===== src/rtl/demux2_buf.sv =====
// 1-to-2 buffered demultiplexer: each accepted word is steered by in_sel into one
// of two independent valid/ready FIFOs, so a stalled sink never blocks the other.
module demux2_buf #(
    parameter int WIDTH = 32,
    parameter int DEPTH = 2,
    localparam int CW = $clog2(DEPTH + 1)
) (
    input  logic             clk,
    input  logic             rst_n,
    input  logic             in_valid,
    output logic             in_ready,
    input  logic [WIDTH-1:0] in_data,
    input  logic             in_sel,
    output logic             out0_valid,
    input  logic             out0_ready,
    output logic [WIDTH-1:0] out0_data,
    output logic             out1_valid,
    input  logic             out1_ready,
    output logic [WIDTH-1:0] out1_data,
    output logic [CW-1:0]    out0_count,
    output logic [CW-1:0]    out1_count
);

    localparam int PW = $clog2(DEPTH);
    localparam logic [CW-1:0] FULL = CW'(DEPTH);

    logic [1:0]                 fifo_push;
    logic [1:0]                 fifo_pop;
    logic [1:0]                 fifo_valid;
    logic [1:0]                 out_ready;
    logic [1:0][CW-1:0]         count_all;
    logic [1:0][WIDTH-1:0]      head_all;

    assign out_ready = {out1_ready, out0_ready};

    // Ready looks only at the registered occupancy of the selected FIFO, so there
    // is no combinational path from either sink's ready back to the producer.
    assign in_ready = (count_all[in_sel] != FULL);

    genvar gi;
    generate
        for (gi = 0; gi < 2; gi++) begin : g_fifo
            logic [WIDTH-1:0] mem_reg [DEPTH];
            logic [PW-1:0]    wr_ptr_reg;
            logic [PW-1:0]    rd_ptr_reg;
            logic [CW-1:0]    count_reg;

            assign fifo_push[gi]  = in_valid & in_ready & (in_sel == 1'(gi));
            assign fifo_valid[gi] = (count_reg != '0);
            assign fifo_pop[gi]   = fifo_valid[gi] & out_ready[gi];
            assign count_all[gi]  = count_reg;
            assign head_all[gi]   = mem_reg[rd_ptr_reg];

            always_ff @(posedge clk or negedge rst_n) begin
                if (!rst_n) begin
                    for (int i = 0; i < DEPTH; i++) begin
                        mem_reg[i] <= '0;
                    end
                    wr_ptr_reg <= '0;
                    rd_ptr_reg <= '0;
                    count_reg  <= '0;
                end else begin
                    if (fifo_push[gi]) begin
                        mem_reg[wr_ptr_reg] <= in_data;
                        wr_ptr_reg          <= wr_ptr_reg + PW'(1);
                    end
                    if (fifo_pop[gi]) begin
                        rd_ptr_reg <= rd_ptr_reg + PW'(1);
                    end
                    // Count disambiguates full from empty; pointers simply wrap.
                    case ({fifo_push[gi], fifo_pop[gi]})
                        2'b10:   count_reg <= count_reg + CW'(1);
                        2'b01:   count_reg <= count_reg - CW'(1);
                        default: count_reg <= count_reg;
                    endcase
                end
            end
        end
    endgenerate

    assign out0_valid = fifo_valid[0];
    assign out1_valid = fifo_valid[1];
    assign out0_data  = head_all[0];
    assign out1_data  = head_all[1];
    assign out0_count = count_all[0];
    assign out1_count = count_all[1];

endmodule


===== config.mk =====
export PLATFORM = ihp-sg13g2
export DESIGN_NAME = demux2_buf
export DESIGN_NICKNAME = d
export VERILOG_FILES = /design/src/rtl/demux2_buf.sv
export SDC_FILE = /design/constraint.sdc
export NUM_CORES = 1
export LEC_CHECK = 0
export ABC_AREA = 0
export BUFFER_PORTS_ARGS = -buffer_cell sg13g2_buf_2
export CORE_MARGIN = 22
export CORE_UTILIZATION = 56
export CTS_CLUSTER_DIAMETER = 150
export DETAILED_ROUTE_END_ITERATION = 10
export PLACE_DENSITY_LB_ADDON = 0.1
export SKIP_CTS_REPAIR_TIMING = 1
export SLEW_MARGIN = 20
export SYNTH_ARGS = -nofsm -noshare
export SYNTH_HDL_FRONTEND = slang
export SYNTH_SLANG_ARGS = --single-unit

===== constraint.sdc =====
create_clock -name clk -period 1.2 [get_ports clk]
set_clock_uncertainty 0.1 [all_clocks]
set_input_delay 0.06 -clock clk [delete_from_list [all_inputs] [get_ports clk]]
set_output_delay 0.06 -clock clk [all_outputs]
set_load 0.05 [all_outputs]

==> results of run 1 <==
## worst register-to-register path: stages (launching register included)
cell and delay [ps]:
dfrbpq_2 230, nand2b_2 120, nand3_1 140, buf_2 130, buf_2 140, mux2_1 170
## power groups by stage
| stage | Sequential [W] | Clock [W] | Combinational, W |
|---|---|---|---|
| 2_1_floorplan | 0.00954 | 0 | 0.00571 |
| 3_3_place_gp | 0.00968 | 0 | 0.00758 |
| 3_5_place_dp | 0.00975 | 0 | 0.00761 |
| 4_1_cts | 0.00971 | 0.00564 | 0.00767 |
| 5_1_grt | 0.00988 | 0.00586 | 0.00965 |
| 6_report | 0.00973 | 0.00559 | 0.00916 |
## area by class of cell
cell class / count / area [um^2]
Timing Repair Buffer: 223 / 3150
Multi-Input combinational cell: 234 / 3950
Clock buffer: 50 / 1510
Inverter: 2 / 10.9
Clock inverter: 8 / 43.5
Fill cell: 678 / 4470
Sequential cell: 136 / 6670
## kinds of logic (layout without fill, tap and decap cells)
logic type | after synthesis | after routing
AOI/OAI and AO/OA | 12 | 12
xor gates and xnor gates | 2 | 2
buffers and inverters | 27 | 283
DFF | 136 | 136
muxes | 195 | 195
and+or+nand+nor | 25 | 25
## per-layer routing
| metal | routed length, um | vias to the layer above | share of wire (%) |
|---|---|---|---|
| Metal1 | - | 2041 | - |
| Metal2 | 11300 | 1814 | 55 |
| Metal3 | 9230 | 16 | 45 |
| Metal4 | 36 | 0 | 0.17 |
| Metal5 | 0 | - | 0 |
## worst min-delay path by stage
stage	startpoint	end	depth (start not counted)
after floorplan	out0_ready	out0_count[1]$_DFFE_PN0P_	1
after global placement	out1_ready	out1_count[1]$_DFFE_PN0P_	2
after detailed placement	out1_ready	out1_count[1]$_DFFE_PN0P_	2
after CTS	out1_ready	out1_count[1]$_DFFE_PN0P_	2
after global routing	out1_ready	out1_count[1]$_DFFE_PN0P_	3
final	out1_ready	out1_count[1]$_DFFE_PN0P_	3
## cells in the final DEF, fill, tap and decap left out, types with 4 or more instances in the layout
master / netlist / routed
mux2_2: 2 / 5
mux2_1: 193 / 190
buf_16: 10 / 22
o21ai_1: 8 / 8
inv_1: 2 / 10
dfrbpq_2: 0 / 4
buf_4: 0 / 44
buf_2: 6 / 69
dlygate4sd3_1: 0 / 37
buf_1: 2 / 36
dfrbpq_1: 136 / 132
buf_8: 7 / 65
## through the flow
step / total power [W] / setup slack, ps / instance area [um^2] / std cells / utilization, %
after global placement: 0.0173 / 85.5 / 12400 / 552 / 62.5
final: 0.0245 / 11.7 / 15300 / 653 / 77.4
after floorplan: 0.0152 / 64.9 / 11300 / 397 / -
after CTS: 0.0230 / -166 / 13900 / 610 / 70.4
after detailed placement: 0.0174 / 54.8 / 12400 / 552 / 62.5
after global routing: 0.0254 / -51.8 / 15300 / 653 / 77.4
==> results.md, run 1 <==
- Status: finished, violations left
- Failing checks: fanout limit
- CP Cell Sequence: buf_8, buf_16, mux2_1, buf_4
- Die height: 186 um
- Number of buffers created by CTS: 49
- Full die area: 0.0346 mm^2
- Setup crit end kind: output port
- RSZ-0062 raised after global routing: yes
- Fin crit share: 99.0%
- Startpoint Class: flip-flop
- Metal4 Track Usage GR: 0%
- Clk slew on worst S/H paths: 20 ps
- Vias in the first global route: 4,374
- Netlist cell types: 25
- Combinational Power Share: 37.4%
- Buffer and inverter count on the worst path: 3
- Compound-Gate Fraction of Synth Area: 0.995%
- Share of layout cells above drive strength 1: 33.4%
- All-Layer GR Usage: 7.83%
- Placer Congestion: 0.527
- RR Endpoint: g_fifo[0].mem_reg[7]$_DFFE_PN0P_
- Tmin final: 1190 ps
- FF-to-FF setup slack: 60 ps
- Hold Fails Final Rpt: 0
- Worst hold path class: input pin to flip-flop
- Estimated wirelength of the detail-placed design: 14,800 um
- WP data arrival: 1030 ps
- Final nets: 684
- CP top delay family: buffers and inverters
- CTS H-Tree Depth: 5
- Max frequency: 842 MHz
- Initial antenna violation count: 0
- First-pass GRT wire length: 30,600 um
- Synthesized flop and latch total: 136
- Worst-Margin Slew: 232 ps
- Sequential power share: 39.8%
- Largest family of logic cells by synthesized area: multiplexers
- Largest area contributor in the netlist: dfrbpq_1
- Port buffer count: 108
- Metal2 Usage GRT: 18.9%
- DRT Pass-1 Iters: 4
- Clock latency on the worst-skew pair: 360 ps
- Synth top area share: 58.9%
- Seq/Total Area, Yosys: 58.9%
- Hold slack: 149 ps
- Antenna-violating nets left: 0
- Row cnt: 37
- Avg Vias per Cell: 5.93
- Syn. warnings: 1
- PD cells: 1600 mW/mm^2
- Routed vias: 3,871
- Layout area overhead: 35.6%
- Sw Ratio: 27.9%
- Synth area leaders: dfrbpq_1, mux2_1, buf_16, buf_8, o21ai_1
- Initial Util: 57.1%
- Mux cell area share after synthesis: 31.3%
- Final wirelength: 20,600 um
- TritonCTS clock tree: built
- Iter 0 DRT Violations: 138
- R2R Path Start: out0_count[0]$_DFFE_PN0P_
- Mapped Area: 0.0113 mm^2
- Final setup fails: 0
- Synth Instances: 397
- Ports: 109
- Clock root buffer: buf_8
- Drt drc: 0
- Core area: 0.0198 mm^2
- Max cap viols: 0
- # diodes: 0
- Routed wire per std cell: 31.5 um
- Max-fanout violation count: 1
- NetSw: 0.00683 W
- Grt total ovfl: 0
- Leakage: 462 nW
- Reg2reg path depth: 5
- Simple-gate share of the synthesized area: 2.33%
- Syn nets: 435
- GRT Metal3 Usage: 13.0%
- Sink Count: 136
- Crit path from: g_fifo[0].rd_ptr_reg$_DFFE_PN0P_
- Worst Setup EP: out0_data[30]
- Max Fanout on Critical Path: 8
- XOR/XNOR Fraction of Synth Area: 0.257%
- Busiest layer in global routing: Metal2
- VDD IR max: 12,000 uV
- Most common library cells after synthesis: mux2_1, dfrbpq_1, buf_16
- Internal power: 0.0176 W
- CP max stage delay: 200 ps
- Crit path depth: 4
- Leading cell type by number of instances after synthesis: mux2_1
- Max clock buf depth: 3
- Ys flop type: dfrbpq_1
- Critical Setup Path Class: flip-flop to output port
- Max-slew violations: 0
- Pin count of the biggest net entering global routing: 17
- Largest register FFs: 128
- Clock share of power: 22.8%
- Die width: 186 um
- Tapcell Cnt: 0
- WP data required: 1040 ps
- Rel. slew slack: 90.7%
- Setup TNS: 0 ps
- Slowest stage cell on the critical path: dfrbpq_2
- Avg Inst Size Synth: 28.5 um^2
(Power assumes the default switching activity.)
==> run 2, diff against run 1 <==
--- a/config.mk
+++ b/config.mk
@@ -5,10 +5,10 @@
 export SDC_FILE = /design/constraint.sdc
 export NUM_CORES = 1
 export LEC_CHECK = 0
-export ABC_AREA = 0
+export ABC_AREA = 1
 export BUFFER_PORTS_ARGS = -buffer_cell sg13g2_buf_2
 export CORE_MARGIN = 22
-export CORE_UTILIZATION = 56
+export CORE_UTILIZATION = 57
 export CTS_CLUSTER_DIAMETER = 150
 export DETAILED_ROUTE_END_ITERATION = 10
 export PLACE_DENSITY_LB_ADDON = 0.1
==> results.md, run 2 <==
- Sink Count: 136 (unchanged)
- TritonCTS clock tree: built
- Avg Vias per Cell: 5.77 (-2.7%)
- Startpoint Class: flip-flop
- FF/Latch Area: 0.00667 mm^2 (about the same)
- Estimated wirelength of the detail-placed design: 15,900 um (+7.4%)
- Clock root buffer: buf_8
- Iter 0 DRT Violations: 263 (+91%)
- Row cnt: 37 (unchanged)
- Avg Inst Size Synth: 20.6 um^2 (-28%)
- Synth Instances: 570 (+44%)
- Port buffer count: 108 (unchanged)
- Tmin final: 1260 ps (+69.5 ps)
- Fin crit share: 105% (+5.8 points)
- XOR/XNOR Fraction of Synth Area: 1.11% (+0.86 points)
- Share of layout cells above drive strength 1: 39.7% (+6.4 points)
- Post-layout util: 82.4% (+4.9 points)
- Largest area contributor in the netlist: dfrbpq_1
- Pre-CTS setup slack: 5.85 ps (-48.9 ps)
- Final nets: 890 (+30%)
- Tapcell Cnt: 0 (unchanged)
- Max-fanout violation count: 1 (unchanged)
- Syn nets: 608 (+40%)
- Clock latency on the worst-skew pair: 360 ps (about the same)
- Die height: 188 um (+0.75%)
- Layout area overhead: 40.4%
- Largest register FFs: 128 (unchanged)
- Full die area: 0.0352 mm^2 (+1.5%)
- Core area: 0.0200 mm^2 (+1.0%)
- CTS H-Tree Depth: 5 (unchanged)
- All-Layer GR Usage: 8.10% (+0.27 points)
- GRT Metal3 Usage: 12.8% (-0.30 points)
- Max-slew violations: 0 (unchanged)
- First-pass GRT wire length: 33,500 um (+9.6%)
- Vias in the first global route: 4,919 (+12%)
- Compound-Gate Fraction of Synth Area: 11.1% (+10 points)
- Max Fanout on Critical Path: 8 (unchanged)
- Leakage: 417 nW (-9.6%)
- Clk slew on worst S/H paths: 30 ps (about the same)
- Max frequency: 795 MHz (-5.5%)
- Leading cell type by number of instances after synthesis: dfrbpq_1
- PD cells: 1550 mW/mm^2 (-2.6%)
- DRT Pass-1 Iters: 4 (unchanged)
- Status: finished, violations left
- Commonest non-fill, non-tap cells in the layout: dfrbpq_1, buf_2, nand2_1
- Synth area leaders: dfrbpq_1, mux2_1, buf_16, o21ai_1, nand2_1
- Final wirelength: 23,800 um (+16%)
- Die width: 188 um (+0.75%)
- Setup crit end kind: output port
- Antenna-violating nets left: 0 (unchanged)
- Drt drc: 0 (unchanged)
- Largest family of logic cells by synthesized area: buffers and inverters
- Slowest stage cell on the critical path: dfrbpq_2
- CP top delay family: buffers and inverters
- CP max stage delay: 230 ps (+30 ps)
- Commonest non-fill, non-tap cell in the layout: dfrbpq_1
- WP data required: 1040 ps (about the same)
- Synth top area share: 56.8% (-2.2 points)
- Hold Fails Final Rpt: 0 (unchanged)
- Pin count of the biggest net entering global routing: 17 (unchanged)
- Mux cell area share after synthesis: 9.89% (-21 points)
- Grt total ovfl: 0 (unchanged)
- Worst hold path class: input pin to flip-flop
- Worst-Margin Slew: 234 ps (+1.95 ps)
- Number of buffers created by CTS: 49 (unchanged)
- Area of the multi-input gates: 0.00405 mm^2 (+2.5%)
- Setup TNS: -1240 ps (-1240 ps)
- Routed wire per std cell: 27.7 um (-12%)
- Min setup slack post-route: -57.9 ps (-69.5 ps)
- VDD IR max: 39,500 uV (+230%)
- Busiest layer in global routing: Metal2
- WP data arrival: 1100 ps (+70 ps)
- Initial antenna violation count: 0 (unchanged)
- Fillers: 677 (-0.15%)
- # diodes: 0 (unchanged)
- Routed vias: 4,951 (+28%)
- Metal2 Usage GRT: 20.6% (+1.6 points)
- Most common library cells after synthesis: dfrbpq_1, nand2_1, nor2_1
- Seq/Total Area, Yosys: 56.8% (-2.2 points)
- Initial Util: 58.7% (+1.6 points)
- Syn. warnings: 1 (unchanged)
- Mapped Area: 0.0117 mm^2 (+3.8%)
- Synthesized flop and latch total: 136 (unchanged)
- Critical Setup Path Class: flip-flop to output port
- Ports: 109 (unchanged)
- Simple-gate share of the synthesized area: 9.77% (+7.4 points)
- CP Cell Sequence: buf_4, mux2_1, buf_2
- Placer Congestion: 0.533 (+1.0%)
- Ys flop type: dfrbpq_1
- Metal4 Track Usage GR: 0% (unchanged)
- Max clock buf depth: 3 (unchanged)
- Buffer and inverter count on the worst path: 2 (-1)
- Max cap viols: 0 (unchanged)
- Rel. slew slack: 90.7% (about the same)
- Netlist cell types: 23 (-8.0%)
- RSZ-0062 raised after global routing: yes
- Final setup fails: 48 (+48)
- Failing checks: fanout limit, setup timing
run 2: changes by cell type in the layout (fill, tap and decap cells not counted), moves of 5 or more:
cell,change
buf_16,+11
a21oi_1,+17
a21oi_2,+46
buf_4,+16
nor2_2,+46
buf_1,+14
o21ai_1,+57
inv_1,+35
nand2_2,+5
nand2_1,+68
buf_2,+7
xnor2_1,+7
nor2_1,+21
mux2_1,-127
run 2: worst paths after layout:
check,cells after the start,slack [ps],end,startpoint
hold reg to reg,2,190,g_fifo[1].mem_reg[61]$_DFFE_PN0P_,g_fifo[1].mem_reg[61]$_DFFE_PN0P_
min in group asynchronous,2,230,g_fifo[1].mem_reg[17]$_DFFE_PN0P_,rst_n
setup reg to reg,10,-50,g_fifo[0].mem_reg[52]$_DFFE_PN0P_,out1_count[0]$_DFFE_PN0P_
max in group asynchronous,4,310,g_fifo[0].mem_reg[59]$_DFFE_PN0P_,rst_n
setup / recovery,3,-60,out0_data[13],g_fifo[0].rd_ptr_reg$_DFFE_PN0P_
hold / removal,4,170,g_fifo[0].rd_ptr_reg$_DFFE_PN0P_,out0_ready
run 2: logic make-up after synthesis:
group / after synthesis
and+or+nand+nor: 152
muxes: 64
DFF: 136
AOI/OAI and AO/OA: 131
xor gates and xnor gates: 9
buffers and inverters: 78
run 2: per-layer routing:
| layer | vias to the layer above | routed length (um) |
|---|---|---|
| Metal1 | 2565 | - |
| Metal2 | 2314 | 13600 |
| Metal3 | 72 | 9670 |
| Metal4 | 0 | 567 |
| Metal5 | - | 0 |
run 2: power by group:
group          switching [W]  internal [W]  total [W]
Sequential          0.000841       0.00905    0.00989
Combinational        0.00544       0.00467     0.0101
Clock                0.00165       0.00396    0.00561
Total                0.00793        0.0177     0.0256
run 2: per-stage QoR:
step	instance area (um^2)	hold slack (ps)	cells	power, W
2_1_floorplan	11800	57.0	570	0.0157
3_3_place_gp	12700	157	742	0.0177
3_5_place_dp	12700	155	742	0.0179
4_1_cts	14300	-228	799	0.0236
5_1_grt	16500	166	858	0.0266
6_report	16500	169	858	0.0256
run 2: worst reg2reg max path, delay by kind of cell, from the launching register on:
family / cells / stage delay, ps
DFF: 1 / 200
buffers and inverters: 5 / 410
and+or+nand+nor: 4 / 320
AOI/OAI and AO/OA: 1 / 80
run 2: final cells by class:
class,instances,share of cell area (%)
clock inverters,8,0.264
repair buffers,268,24.0
multi-input cells,356,24.6
clock buffers,49,9.13
inverters,41,1.51
flip-flops and latches,136,40.5
==> run 3, diff against run 2 <==
--- a/config.mk
+++ b/config.mk
@@ -7,12 +7,11 @@
 export LEC_CHECK = 0
 export ABC_AREA = 1
 export BUFFER_PORTS_ARGS = -buffer_cell sg13g2_buf_2
-export CORE_MARGIN = 22
+export CORE_MARGIN = 25
 export CORE_UTILIZATION = 57
 export CTS_CLUSTER_DIAMETER = 150
 export DETAILED_ROUTE_END_ITERATION = 10
 export PLACE_DENSITY_LB_ADDON = 0.1
-export SKIP_CTS_REPAIR_TIMING = 1
 export SLEW_MARGIN = 20
 export SYNTH_ARGS = -nofsm -noshare
 export SYNTH_HDL_FRONTEND = slang
==> results.md, run 3 (synthesized netlist as in run 2, its figures left out) <==
- Port buffer count: 108 (unchanged)
- Min setup slack post-route: -33.2 ps (+24.7 ps)
- Share of layout cells above drive strength 1: 41.7% (+2.0 points)
- Largest register FFs: 128 (unchanged)
- Max cap viols: 0 (unchanged)
- R2R Path Start: out0_count[0]$_DFFE_PN0P_
- TritonCTS clock tree: built
- Failing checks: fanout limit, setup timing
- Estimated wirelength of the detail-placed design: 16,500 um (+3.3%)
- Startpoint Class: flip-flop
- Leakage: 419 nW (+0.49%)
- First-pass GRT wire length: 35,300 um (+5.3%)
- CTS H-Tree Depth: 5 (unchanged)
- Status: finished, violations left
- VDD IR max: 15,400 uV (-61%)
- Layout area overhead: 39.5%
- Core area: 0.0200 mm^2 (unchanged)
- FF-to-FF setup slack: -10 ps (+40 ps)
- Rel. slew slack: 90.4% (-0.26 points)
- Pin count of the biggest net entering global routing: 17 (unchanged)
- Ports: 109 (unchanged)
- Max-fanout violation count: 1 (unchanged)
- Max-slew violations: 0 (unchanged)
- Row cnt: 37 (unchanged)
- PD cells: 1560 mW/mm^2 (+0.62%)
- All-Layer GR Usage: 8.19% (+0.092 points)
- Routed wire per std cell: 28.8 um (+3.8%)
- WP data required: 1040 ps (about the same)
- Antenna-violating nets left: 0 (unchanged)
- Final setup fails: 30 (-38%)
- Max Fanout on Critical Path: 8 (unchanged)
- Initial Util: 58.7% (unchanged)
- Initial antenna violation count: 0 (unchanged)
- Clk slew on worst S/H paths: 20 ps (about the same)
- Grt total ovfl: 0 (unchanged)
- Hold Fails Final Rpt: 0 (unchanged)
- Worst-Margin Slew: 241 ps (+6.57 ps)
- Die width: 194 um (+3.2%)
- Placed Cells: 732 (-1.3%)
- Worst Hold Depth: 4 (unchanged)
- Worst hold path class: input pin to flip-flop
- Clock latency on the worst-skew pair: 360 ps (about the same)
- GRT Metal3 Usage: 13.2% (+0.45 points)
- Placer Congestion: 0.499 (-6.3%)
- Hold Startpoint: out0_ready
- Max frequency: 811 MHz (+2.0%)
- Iter 0 DRT Violations: 232 (-12%)
- Metal2 Usage GRT: 20.4% (-0.19 points)
- Final wirelength: 24,200 um (+1.7%)
- Non-Filler Instances: 841 (-2.0%)
- Routed vias: 4,897 (-1.1%)
- Tmin final: 1230 ps (-24.7 ps)
- Tapcell Cnt: 0 (unchanged)
- Metal4 Track Usage GR: 0% (unchanged)
- RR Endpoint: g_fifo[0].mem_reg[3]$_DFFE_PN0P_
- Die height: 194 um (+3.2%)
- Reg2reg path depth: 9 (-1)
- WHS Endpoint: g_fifo[0].rd_ptr_reg$_DFFE_PN0P_
- Setup crit end kind: output port
- Fin crit share: 103% (-2.1 points)
- Sink Count: 136 (unchanged)
- Commonest non-fill, non-tap cell in the layout: dfrbpq_1
- # diodes: 0 (unchanged)
- Drt drc: 0 (unchanged)
- Commonest non-fill, non-tap cells in the layout: dfrbpq_1, buf_2, nand2_1
- RSZ-0062 raised after global routing: yes
- Busiest layer in global routing: Metal2
- Number of buffers created by CTS: 49 (unchanged)
- Final nets: 873 (-1.9%)
- Avg Vias per Cell: 5.82 (+0.91%)
- Vias in the first global route: 5,280 (+7.3%)
- DRT Pass-1 Iters: 4 (unchanged)
- Post-layout util: 81.8% (-0.54 points)
- Critical Setup Path Class: flip-flop to output port
- Clock root buffer: buf_8
- Max clock buf depth: 3 (unchanged)
- WP data arrival: 1070 ps (-30 ps)
- Full die area: 0.0374 mm^2 (+6.5%)
[run 3: changes by cell type in the layout (fill, tap and decap cells not counted), moves of 2 or more]
cell,change
nor2_2,+8
nor2_1,-8
buf_2,+4
buf_1,-22
buf_8,+2
[run 3: stage by stage]
step           cell area, um^2  power [W]  TNS, ps  hold WS, ps  setup slack [ps]
2_1_floorplan            11800     0.0157    -4.56         57.0             -4.56
3_3_place_gp             12700     0.0178        0          155              28.4
3_5_place_dp             12700     0.0180    -4.35          150             -4.35
4_1_cts                  15300     0.0246    -1040          154             -48.1
5_1_grt                  16400     0.0267    -5590          166              -105
6_report                 16400     0.0256     -323          168             -33.2
[run 3: metal layers]
layer,vias up,wire (um)
Metal1,2537,-
Metal2,2302,13600
Metal3,58,10300
Metal4,0,317
Metal5,-,0
[run 3: how the worst max path moves through the flow]
stage                                                 from                           endpoint  slack, ps  cells after the start
final                     g_fifo[1].rd_ptr_reg$_DFFE_PN0P_                      out1_data[27]        -30                      4
after CTS                 g_fifo[1].rd_ptr_reg$_DFFE_PN0P_                       out1_data[9]        -50                      4
after floorplan                  out0_count[1]$_DFFE_PN0P_          out0_count[0]$_DFFE_PN0P_         -5                      7
after global routing             out1_count[0]$_DFFE_PN0P_  g_fifo[0].mem_reg[22]$_DFFE_PN0P_       -110                      9
after global placement           out0_count[0]$_DFFE_PN0P_   g_fifo[0].mem_reg[3]$_DFFE_PN0P_         30                      9
after detailed placement         out0_count[0]$_DFFE_PN0P_  g_fifo[0].mem_reg[26]$_DFFE_PN0P_         -4                      9
[run 3: timing repair]
action | in CTS | in global routing
hold buffers | 37 | 0
pin swaps | 0 | 7
setup buffers | 3 | 12
endpoints found under the hold margin | 145 | 0
resized for setup | 69 | 148
setup endpoints to repair | 65 | 143
[run 3: critical path, stage by stage (launching register included)]
cell and delay, ps:
dfrbpq_2 220, buf_8 110, buf_2 100, mux2_1 170, buf_4 110
[run 3: area by class of cell]
type	count	area, um^2
clock buffers	49	1500
clock inverters	8	43.5
fillers	682	3630
inverters	41	241
multi-input cells	356	4070
flip-flops and latches	136	6670
repair buffers	251	3840
[run 3: where the power goes]
part	internal, W	total, W	switching (W)
clock network	0.00396	0.00564	0.00167
registers	0.00905	0.00991	0.000863
logic	0.00464	0.0101	0.00543
